## src/rtl/uart_pkg.sv

```systemverilog
// Shared definitions for the feather UART demos: FSM states, ASCII constants and
// the nibble-to-hex-character helper.
package uart_pkg;

    typedef enum logic [2:0] {IDLE, PREFIX, HEX, CR, LF} state_t;

    localparam logic [7:0] ASCII_CR   = 8'h0D;
    localparam logic [7:0] ASCII_LF   = 8'h0A;
    localparam int         PREFIX_LEN = 7;
    localparam logic [8*PREFIX_LEN-1:0] MSG_PREFIX = "ICE40 #";

    function automatic logic [7:0] hex2ascii(input logic [3:0] n);
        return (n < 4'd10) ? (8'h30 + {4'h0, n}) : (8'h41 + {4'h0, n} - 8'd10);
    endfunction

endpackage

```

## src/rtl/period_timer.sv

```systemverilog
// Free-running period timer: one-cycle tick every CLK_HZ/1000*PERIOD_MS cycles.
module period_timer #(
    parameter int CLK_HZ    = 12_000_000,
    parameter int PERIOD_MS = 100
) (
    input  logic clk,
    input  logic rst,
    output logic tick
);

    localparam int PERIOD_CYCLES = CLK_HZ / 1000 * PERIOD_MS;
    localparam int W             = $clog2(PERIOD_CYCLES);

    logic [W-1:0] timer;

    assign tick = (timer == W'(PERIOD_CYCLES - 1));

    always_ff @(posedge clk) begin
        if (rst || tick)
            timer <= '0;
        else
            timer <= timer + W'(1);
    end

endmodule

```

## src/rtl/uart_msg_gen.sv

```systemverilog
// Streams "ICE40 #hhhh\r\n" to uart_tx over valid/ready, hhhh = completed-message count.
// Messages start on start or the periodic tick; one trigger may queue while busy.
module uart_msg_gen
    import uart_pkg::*;
#(
    parameter int CLK_HZ    = 12_000_000,
    parameter int PERIOD_MS = 100,
    parameter bit AUTO      = 1'b1
) (
    input  logic        clk,
    input  logic        rst,
    input  logic        start,
    output logic [7:0]  tx_data,
    output logic        tx_valid,
    input  logic        tx_ready,
    output logic        busy,
    output logic [15:0] msg_count
);

    state_t      state, state_n;
    logic [2:0]  idx, idx_n;
    logic [1:0]  nib, nib_n;
    logic [15:0] snap, snap_n;
    logic        pending, pend_n;
    logic        done;
    logic [15:0] done_cnt;
    logic [7:0]  prefix_char;
    logic        tick, trig, xfer;

    generate
        if (AUTO) begin : g_timer
            period_timer #(.CLK_HZ(CLK_HZ), .PERIOD_MS(PERIOD_MS)) u_timer (
                .clk  (clk),
                .rst  (rst),
                .tick (tick)
            );
        end else begin : g_no_timer
            assign tick = 1'b0;
        end
    endgenerate

    assign trig      = start | tick;
    assign tx_valid  = (state != IDLE);
    assign busy      = tx_valid;
    assign xfer      = tx_valid & tx_ready;
    assign msg_count = done_cnt;

    always_comb begin
        prefix_char = 8'h00;
        case (idx)
            3'd0:    prefix_char = MSG_PREFIX[55:48];
            3'd1:    prefix_char = MSG_PREFIX[47:40];
            3'd2:    prefix_char = MSG_PREFIX[39:32];
            3'd3:    prefix_char = MSG_PREFIX[31:24];
            3'd4:    prefix_char = MSG_PREFIX[23:16];
            3'd5:    prefix_char = MSG_PREFIX[15:8];
            3'd6:    prefix_char = MSG_PREFIX[7:0];
            default: prefix_char = 8'h00;
        endcase
    end

    // Output byte is a pure function of registered state, so it is stable while stalled.
    always_comb begin
        tx_data = 8'h00;
        case (state)
            PREFIX:  tx_data = prefix_char;
            HEX:     tx_data = hex2ascii(snap[{nib, 2'b00} +: 4]);
            CR:      tx_data = ASCII_CR;
            LF:      tx_data = ASCII_LF;
            default: tx_data = 8'h00;
        endcase
    end

    always_comb begin
        state_n = state;
        idx_n   = idx;
        nib_n   = nib;
        snap_n  = snap;
        pend_n  = pending;
        done    = 1'b0;
        if (state == IDLE) begin
            if (trig || pending) begin
                state_n = PREFIX;
                idx_n   = '0;
                snap_n  = done_cnt;
                pend_n  = 1'b0;
            end
        end else if (trig) begin
            pend_n = 1'b1;
        end
        case (state)
            PREFIX: if (xfer) begin
                if (idx == 3'(PREFIX_LEN - 1)) begin
                    state_n = HEX;
                    nib_n   = 2'd3;
                end else begin
                    idx_n = idx + 3'd1;
                end
            end
            HEX: if (xfer) begin
                if (nib == 2'd0) state_n = CR;
                else             nib_n   = nib - 2'd1;
            end
            CR: if (xfer) state_n = LF;
            LF: if (xfer) begin
                state_n = IDLE;
                done    = 1'b1;
            end
            default: ;
        endcase
    end

    always_ff @(posedge clk) begin
        if (rst) begin
            state    <= IDLE;
            idx      <= '0;
            nib      <= '0;
            snap     <= '0;
            pending  <= 1'b0;
            done_cnt <= '0;
        end else begin
            state    <= state_n;
            idx      <= idx_n;
            nib      <= nib_n;
            snap     <= snap_n;
            pending  <= pend_n;
            done_cnt <= done_cnt + {15'd0, done};
        end
    end

endmodule

```

## config.mk

```make
export PLATFORM = asap7
export DESIGN_NAME = uart_msg_gen
export DESIGN_NICKNAME = d
export VERILOG_FILES = /design/src/rtl/uart_pkg.sv /design/src/rtl/period_timer.sv /design/src/rtl/uart_msg_gen.sv
export SDC_FILE = /design/constraint.sdc
export NUM_CORES = 1
export LEC_CHECK = 0
export ABC_AREA = 0
export BUFFER_PORTS_ARGS = -buffer_cell BUFx2_ASAP7_75t_R
export CAP_MARGIN = 0
export CORE_MARGIN = 1
export CORE_UTILIZATION = 30
export CORNER = BC
export DETAILED_ROUTE_END_ITERATION = 16
export GPL_ROUTABILITY_DRIVEN = 0
export REMOVE_ABC_BUFFERS = 1
export SYNTH_ARGS = -nofsm -noshare
export SYNTH_HDL_FRONTEND = slang
export SYNTH_HIERARCHICAL = 1
export SYNTH_MINIMUM_KEEP_SIZE = 0
export SYNTH_SLANG_ARGS = --single-unit
```

## constraint.sdc

```tcl
# times in ps, capacitances in fF
create_clock -name clk -period 479 [get_ports clk]
set_input_delay 143.7 -clock clk [delete_from_list [all_inputs] [get_ports clk]]
set_output_delay 143.7 -clock clk [all_outputs]
set_load 5 [all_outputs]
```

==> summary.txt, run 1 <==
Status = finished, final reports clean
Pin count of the biggest net entering global routing = 36
Cell variety after synth = 40
Final hold vios = 0
DR vias = 3,123
Congestion Overflow GR = 0
Critical path arrival = 279 ps
Layout Cells excl Fill = 473
Die height = 14.4 µm
Crit path launch type = flop
Max Clock Skew = 2.55 ps
Area delta synth->final = 10.9%
Sum Neg Setup Slack = 0 ps
Max cap viols = 0
Seq cells post-synth = 62
Sink Count = 62
Total Wirelength = 787 µm
Worst-Skew Late Latency = 46 ps
FF-to-FF path depth = 9
Layout Nets = 382
CTS tree = done
Post-layout min period = 423 ps
Drt wl/cell = 1.66 µm
Drt pass-1 iters = 3
Placeable Area = 150 µm²
Htree depth = 3
First-pass GRT wire length = 1310 µm
Diodes inserted = 0
Hold path depth = 2
Mapped Area = 46.5 µm²
DRT antenna net count = 0
Worst-path clk slew = 15 ps
Sequential fraction of the synthesis area = 0.389
Worst rel slew slack = 0.482
Slew at the pin with the worst max-slew slack = 166 ps
Port bufs = 28
Commonest non-fill, non-tap cells in the layout = DFFHQNx1 (62), NAND2x1 (38), INVx1 (37), OA211x2 (30), BUFx2 (29)
DRC errors left = 0
Leakage power = 32.8 nW
Initial Util = 0.309
F_max = 2370 MHz
Cells after Synth = 358
DR iter-0 viols = 81
RSZ-0062 raised after global routing = false
Final setup vio count = 0
Start of the worst register-to-register path = g_timer.u_timer/timer[0]
Post-CTS Setup Bufs = 0
Crit Path Class = reg -> out
Root buf cell = BUFx4
Post-cts resize count = 0
Main synth FF type = DFFHQNx1
Tcrit/Tclk final = 0.883
Site Rows = 45
Layout cell share with drive strength beyond 1 = 0.339
I/O pin total = 30
Max Transition Viols Final = 0
Worst min-delay path class = reg -> reg
DP HPWL = 572 µm
Routed vias/inst = 6.60
Clk buf depth = 2
Required @ worst endpoint = 335 ps
Hold Path End = g_timer.u_timer/timer[14]
Maximum vdd drop = 1.83 mV
Vias in the first global route = 2,901
PwrDens = 8180 nW/µm²
Syn avg cell area = 0.130 µm²
Yosys Warn Count = 33
Die width = 14.4 µm
CP Capture Type = primary output
Die area = 209 µm²
Post-CTS Hold Buffers = 0
Hold path startpoint = g_timer.u_timer/timer[14]
Asr flop ratio synth = 0
Reg-to-reg slack, setup = 208 ps
Gr usage total = 0.0479
Critical Path Fanout Max = 20
Reg2reg end = idx[1]
Cells after DPL = 457
Num CTS Buffers = 9
Most common cell after layout, fill and taps aside = DFFHQNx1
## how the worst max path moves through the flow
| stage | start | endpoint | slack (ps) | depth (start not counted) |
|---|---|---|---|---|
| CTS | nib[0] | tx_data[0] | 56 | 7 |
| finish | nib[0] | tx_data[0] | 56 | 7 |
| global route | nib[0] | tx_data[0] | 48 | 7 |
| floorplan | nib[0] | tx_data[0] | 130 | 6 |
| global placement | nib[0] | tx_data[0] | 111 | 7 |
| detailed placement | nib[0] | tx_data[0] | 107 | 7 |
## layer usage
layer,GRT usage,wire (µm),part of all wire,vias to the layer above
M2,0.113,354,0.45,1684
M5,0.0244,28,0.036,0
M3,0.0832,345,0.44,141
M4,0.0155,59,0.075,26
M7,0,0,0,-
M6,0,0,0,0
M1,-,-,-,1272
## metrics by stage
stage | utilization | setup WS, ps | total power, mW | instance area, µm² | hold slack (ps)
6_report | 0.343 | 56.3 | 0.421 | 51.5 | 45.4
5_1_grt | 0.343 | 47.6 | 0.432 | 51.5 | 47.2
4_1_cts | 0.343 | 55.8 | 0.424 | 51.5 | 45.7
3_5_place_dp | 0.330 | 107 | 0.259 | 49.5 | 45.4
3_3_place_gp | 0.330 | 111 | 0.259 | 49.5 | 45.1
2_1_floorplan | - | 130 | 0.252 | 44.8 | 43.5
## cells by family after synthesis
| logic type | Yosys count | share of synthesized area |
|---|---|---|
| AOI/OAI and AO/OA | 83 | 0.201 |
| xor gates and xnor gates | 14 | 0.0496 |
| buffers and inverters | 58 | 0.0719 |
| DFF | 62 | 0.389 |
| other | 1 | 0.000942 |
| and+or+nand+nor | 140 | 0.288 |
## flip-flops by register name, indices dropped and copies added, names as in the netlist
register,flops
g_timer.u_timer/timer,21
idx,3
msg_count,16
nib,2
pending,1
snap,16
state,3
## Yosys cell counts (2+ instances only)
cell      number  share of area
OR3x1         14          0.026
NOR2x1         9          0.017
AO221x1        2         0.0063
XNOR2x1        4          0.015
AO21x1        18          0.034
AND3x2         2         0.0044
OR5x1          4          0.010
OA21x2         5          0.011
AND3x1        22          0.041
AND4x1         2         0.0044
OR4x1         10          0.022
BUFx2         16          0.025
OR2x2          6          0.011
OAI21x1       18          0.045
XNOR2x2        6          0.021
AO32x1         3         0.0075
OR3x4          4          0.011
AND2x2        16          0.030
AOI21x1        4          0.010
DFFHQNx1      62           0.39
INVx1         37          0.035
NAND2x1       38          0.072
AND2x4         4          0.013
OR4x2          3         0.0075
BUFx6f         2         0.0063
XOR2x2         4          0.014
OA211x2       30          0.075
## cell type report
cell class / instances / area [µm²]
Clock buffer: 15 / 1.90
Clock inverter: 1 / 0.0729
Fill cell: 744 / 98.7
Inverter: 38 / 1.68
Multi-Input combinational cell: 237 / 25.0
Sequential cell: 62 / 18.1
Tap cell: 90 / 2.62
Tie cell: 1 / 0.0437
Timing Repair Buffer: 29 / 2.13
## critical path: stages (launching register included)
cell,delay (ps)
DFFHQNx1,80
NAND2x1,18
OA211x2,22
AO21x1,23
OA21x2,21
XNOR2x2,25
OA211x2,21
BUFx2,20
## report_power, final
| group | leakage [nW] | switching [mW] | internal (mW) | total [mW] |
|---|---|---|---|---|
| registers | 10.2 | 0.00646 | 0.203 | 0.209 |
| clock network | 1.58 | 0.0732 | 0.0961 | 0.169 |
| logic | 21.1 | 0.0230 | 0.0198 | 0.0429 |
| total | 32.8 | 0.103 | 0.319 | 0.421 |
(Power assumes the default switching activity.)
==> run 2, diff against run 1 <==
==> constraint.sdc (replaced) <==
# times in ps, capacitances in fF
create_clock -name clk -period 479 [get_ports clk]
set_input_delay 143.7 -clock clk [delete_from_list [all_inputs] [get_ports clk]]
set_output_delay 143.7 -clock clk [all_outputs]
set_load 0.5 [all_outputs]
==> run 2 against run 1 <==
Worst setup slack gained 6.6 ps. Critical path depth is the same. Final cell count shrank 0.42%. Worst hold slack gained 0.17 ps. Non-clock buffer count is the same. Die area is the same. Global-route usage shrank 0.079 points. Total power grew 2.6%. Core utilization grew 0.087 points. Critical endpoint unchanged. Largest cell class unchanged.
==> summary.txt, run 2 (synthesis results as in run 1) <==
Status = finished, final reports clean
Post-CTS Hold Buffers = 0 (unchanged)
Max cap viols = 0 (unchanged)
CP Capture Type = primary output
Tcrit/Tclk final = 0.869 (-0.0138)
Sink Count = 62 (unchanged)
Sum Neg Setup Slack = 0 ps (unchanged)
Routed vias/inst = 6.57 (-0.44%)
Commonest non-fill, non-tap cells in the layout = DFFHQNx1 (62), NAND2x1 (38), INVx1 (37), OA211x2 (30), BUFx2 (28)
Max FFs per register = 21 (unchanged)
Post-route setup slack = 62.9 ps (+6.63 ps)
Worst-path clk slew = 15 ps (about the same)
Placeable Area = 150 µm² (unchanged)
Max Clock Skew = 3.87 ps (+1.32 ps)
Layout Nets = 382 (unchanged)
Post-CTS Setup Bufs = 0 (unchanged)
First-pass GRT wire length = 1290 µm (-2.1%)
CTS tree = done
DRT antenna net count = 0 (unchanged)
Slew at the pin with the worst max-slew slack = 173 ps (+7.41 ps)
Crit Path Class = reg -> out
Post-layout min period = 416 ps (-6.63 ps)
Diodes inserted = 0 (unchanged)
PwrDens = 8370 nW/µm² (+2.3%)
Clk buf depth = 2 (unchanged)
Die height = 14.4 µm (unchanged)
Critical path arrival = 272 ps (-7 ps)
Power, Total = 432 µW (+2.6%)
Drt pass-1 iters = 2 (-1)
Port bufs = 28 (unchanged)
Layout Cells excl Fill = 471 (-0.42%)
Gr usage total = 0.0471 (-0.000786)
Worst min-delay path class = reg -> reg
Worst rel slew slack = 0.459 (-0.0232)
Die width = 14.4 µm (unchanged)
Drt wl/cell = 1.68 µm (+0.94%)
Max Transition Viols Final = 0 (unchanged)
DP HPWL = 575 µm (+0.61%)
Htree depth = 3 (unchanged)
RSZ-0062 raised after global routing = false
Initial Util = 0.309 (unchanged)
Final setup vio count = 0 (unchanged)
Total Wirelength = 791 µm (+0.51%)
DRC errors left = 0 (unchanged)
Pre-CTS setup slack = 112 ps (+5.01 ps)
Crit path launch type = flop
F_max = 2400 MHz (+1.6%)
Site Rows = 45 (unchanged)
Required @ worst endpoint = 335 ps (about the same)
Most common cell after layout, fill and taps aside = DFFHQNx1
Vias in the first global route = 2,815 (-3.0%)
Pin count of the biggest net entering global routing = 36 (unchanged)
Worst-Skew Late Latency = 47 ps (about the same)
I/O pin total = 30 (unchanged)
Biggest register = g_timer.u_timer/timer
DR vias = 3,096 (-0.86%)
Leakage power = 33.1 nW (+0.73%)
Area delta synth->final = 11.2%
Post-cts resize count = 0 (unchanged)
Final hold vios = 0 (unchanged)
Layout cell share with drive strength beyond 1 = 0.336 (-0.00347)
DR iter-0 viols = 123 (+52%)
Root buf cell = BUFx4
Final cell utilization of the core = 0.344 (+0.000874)
Critical Path Fanout Max = 20 (unchanged)
Cells after DPL = 457 (unchanged)
Die area = 209 µm² (unchanged)
Congestion Overflow GR = 0 (unchanged)
Num CTS Buffers = 9 (unchanged)
Maximum vdd drop = 2.06 mV (+12%)
run 2: cell types whose count changed in the layout (fill, tap and decap cells not counted):
cell,previous run,this run
BUFx4f,4,2
BUFx2,29,28
BUFx24,1,2
run 2: worst max-delay path: stages (launching register included):
cell      delay [ps]
DFFHQNx1          84
NOR2x1            22
AO21x1            22
AO21x1            22
OA21x2            22
XNOR2x2           19
OA211x2           21
BUFx2             14
run 2: final timing paths:
check,start,endpoint,slack (ps),cells after the start
min,g_timer.u_timer/timer[14],g_timer.u_timer/timer[14],46,2
min reg2reg,g_timer.u_timer/timer[14],g_timer.u_timer/timer[14],46,2
max,nib[0],tx_data[0],63,7
max reg2reg,g_timer.u_timer/timer[0],snap[8],213,8
run 2: layout make-up:
type	instances	area (µm²)
Multi-Input combinational cell	237	25.0
Fill cell	727	98.6
Inverter	38	1.68
Clock inverter	1	0.0729
Clock buffer	13	2.03
Sequential cell	62	18.1
Timing Repair Buffer	29	2.13
Tap cell	90	2.62
Tie cell	1	0.0437
run 2: metrics by stage:
| step | hold slack, ps | cell area, µm² |
|---|---|---|
| 2_1_floorplan | 43.5 | 44.8 |
| 3_3_place_gp | 45.1 | 49.5 |
| 3_5_place_dp | 45.3 | 49.5 |
| 4_1_cts | 45.7 | 51.6 |
| 5_1_grt | 47.2 | 51.6 |
| 6_report | 45.6 | 51.6 |
run 2: metal layers:
layer  routed length, µm  GRT usage  part of all wire  vias up
M1                     -          -                 -     1267
M2                   347      0.109              0.44     1673
M3                   356     0.0845              0.45      131
M4                    58     0.0179             0.073       25
M5                    28     0.0208             0.035        0
M6                     0          0                 0        0
M7                     0          0                 0        -
run 2: report_power, final:
group / leakage, nW / internal, mW / total (mW) / switching, mW
clock network: 1.82 / 0.111 / 0.183 / 0.0723
registers: 10.2 / 0.203 / 0.209 / 0.00648
logic: 21.1 / 0.0195 / 0.0394 / 0.0199
total: 33.1 / 0.333 / 0.432 / 0.0987
==> run 3, diff against run 2 <==
- CTS_BUF_LIST: not set -> BUFx8_ASAP7_75t_R
==> run 3 against run 2 <==
Sequential power is essentially flat. Clock skew shrank 1.6 ps. Global-route usage is essentially flat. Total power shrank 0.12%. Critical path type unchanged.
==> summary.txt, run 3 (synthesis results as in run 1) <==
Status = finished, final reports clean
Max Transition Viols Final = 0 (unchanged)
First-pass GRT wire length = 1290 µm (+0.54%)
Critical path arrival = 264 ps (-8 ps)
Commonest non-fill, non-tap cells in the layout = DFFHQNx1 (62), NAND2x1 (38), INVx1 (37), OA211x2 (30), BUFx2 (28)
Site Rows = 45 (unchanged)
DP HPWL = 575 µm (unchanged)
Diodes inserted = 0 (unchanged)
FF-to-FF path depth = 8 (unchanged)
Hold Path End = g_timer.u_timer/timer[14]
Vias in the first global route = 2,852 (+1.3%)
Sink Count = 62 (unchanged)
Required @ worst endpoint = 335 ps (about the same)
Final hold vios = 0 (unchanged)
Post-CTS Setup Bufs = 0 (unchanged)
Initial Util = 0.309 (unchanged)
Max cap viols = 0 (unchanged)
Crit path launch type = flop
Hold path depth = 2 (unchanged)
Die width = 14.4 µm (unchanged)
Maximum vdd drop = 1.92 mV (-6.5%)
Leakage power = 33.1 nW (about the same)
Die height = 14.4 µm (unchanged)
Num CTS Buffers = 9 (unchanged)
RSZ-0062 raised after global routing = false
F_max = 2450 MHz (+2.0%)
Post-layout min period = 408 ps (-8.13 ps)
Tcrit/Tclk final = 0.852 (-0.0170)
Placeable Area = 150 µm² (unchanged)
Worst-Skew Late Latency = 40 ps (-7 ps)
Post-cts resize count = 0 (unchanged)
Sum Neg Setup Slack = 0 ps (unchanged)
Max Clock Skew = 2.30 ps (-1.56 ps)
DRT antenna net count = 0 (unchanged)
Max FFs per register = 21 (unchanged)
Layout Nets = 382 (unchanged)
Total Wirelength = 791 µm (unchanged)
Port bufs = 28 (unchanged)
Most common cell after layout, fill and taps aside = DFFHQNx1
Drt pass-1 iters = 4 (+2)
Pin count of the biggest net entering global routing = 36 (unchanged)
Root buf cell = BUFx8
DR vias = 3,108 (+0.39%)
Final setup vio count = 0 (unchanged)
Clk buf depth = 2 (unchanged)
Congestion Overflow GR = 0 (unchanged)
Worst-path clk slew = 11 ps (-5 ps)
Crit Path Class = reg -> out
I/O pin total = 30 (unchanged)
Htree depth = 3 (unchanged)
Worst min-delay path class = reg -> reg
Critical Path Fanout Max = 20 (unchanged)
PwrDens = 8350 nW/µm² (-0.26%)
Post-CTS Hold Buffers = 0 (unchanged)
CTS tree = done
Post-route setup slack = 71.0 ps (+8.13 ps)
Reg-to-reg slack, setup = 213 ps (about the same)
Reg2reg end = snap[5]
Area delta synth->final = 11.3%
CP Capture Type = primary output
Gr usage total = 0.0473 (+0.000167)
DRC errors left = 0 (unchanged)
Hold WS = 46.0 ps (+0.380 ps)
Pre-CTS setup slack = 112 ps (unchanged)
DR iter-0 viols = 87 (-29%)
Hold path startpoint = g_timer.u_timer/timer[14]
Slew at the pin with the worst max-slew slack = 173 ps (-0.197 ps)
Biggest register = g_timer.u_timer/timer
Start of the worst register-to-register path = g_timer.u_timer/timer[0]
Drt wl/cell = 1.68 µm (unchanged)
Final cell utilization of the core = 0.344 (+0.000485)
Worst rel slew slack = 0.460 (+0.000616)
Die area = 209 µm² (unchanged)
Layout cell share with drive strength beyond 1 = 0.336 (unchanged)
Routed vias/inst = 6.60 (+0.39%)
## run 3: worst max-delay path by stage
stage	start	end	slack [ps]	cells after the start
2_1_floorplan	nib[0]	tx_data[0]	138	6
3_3_place_gp	nib[0]	tx_data[0]	117	7
3_5_place_dp	nib[0]	tx_data[0]	112	7
4_1_cts	nib[0]	tx_data[0]	70	7
5_1_grt	nib[0]	tx_data[0]	60	7
6_report	nib[0]	tx_data[0]	71	7
## run 3: per-stage QoR
stage	total power, mW	cell area, µm²	cells
floorplan	0.249	44.8	338
global placement	0.256	49.5	457
detailed placement	0.256	49.5	457
CTS	0.435	51.7	471
global route	0.443	51.7	471
finish	0.432	51.7	471
## run 3: area by class of cell
cell class,instances,area (µm²)
fill,721,98.5
clock buffer,11,1.92
tap,90,2.62
clock inverter,3,0.248
sequential,62,18.1
multi-input combinational,237,25.0
timing repair buffer,29,2.13
tie,1,0.0437
inverter,38,1.68
## run 3: report_power, final
| part | internal [mW] | switching [mW] | leakage [nW] | total, mW |
|---|---|---|---|---|
| logic | 0.0195 | 0.0200 | 21.1 | 0.0395 |
| clock network | 0.107 | 0.0751 | 1.85 | 0.182 |
| registers | 0.204 | 0.00649 | 10.2 | 0.210 |
## run 3: critical path, stage by stage, from the launching register on
cell and delay [ps]:
DFFHQNx1 82, NOR2x1 21, AO21x1 22, AO21x1 21, OA21x2 21, XNOR2x2 19
OA211x2 21, BUFx2 14
## run 3: layer usage
layer | share of wire | global-route usage | vias to the layer above | routed length [µm]
M2 | 0.44 | 0.109 | 1683 | 349
M1 | - | - | 1269 | -
M3 | 0.45 | 0.0855 | 134 | 353
M7 | 0 | 0 | - | 0
M5 | 0.032 | 0.0202 | 0 | 25
M4 | 0.080 | 0.0179 | 22 | 63
M6 | 0 | 0 | 0 | 0
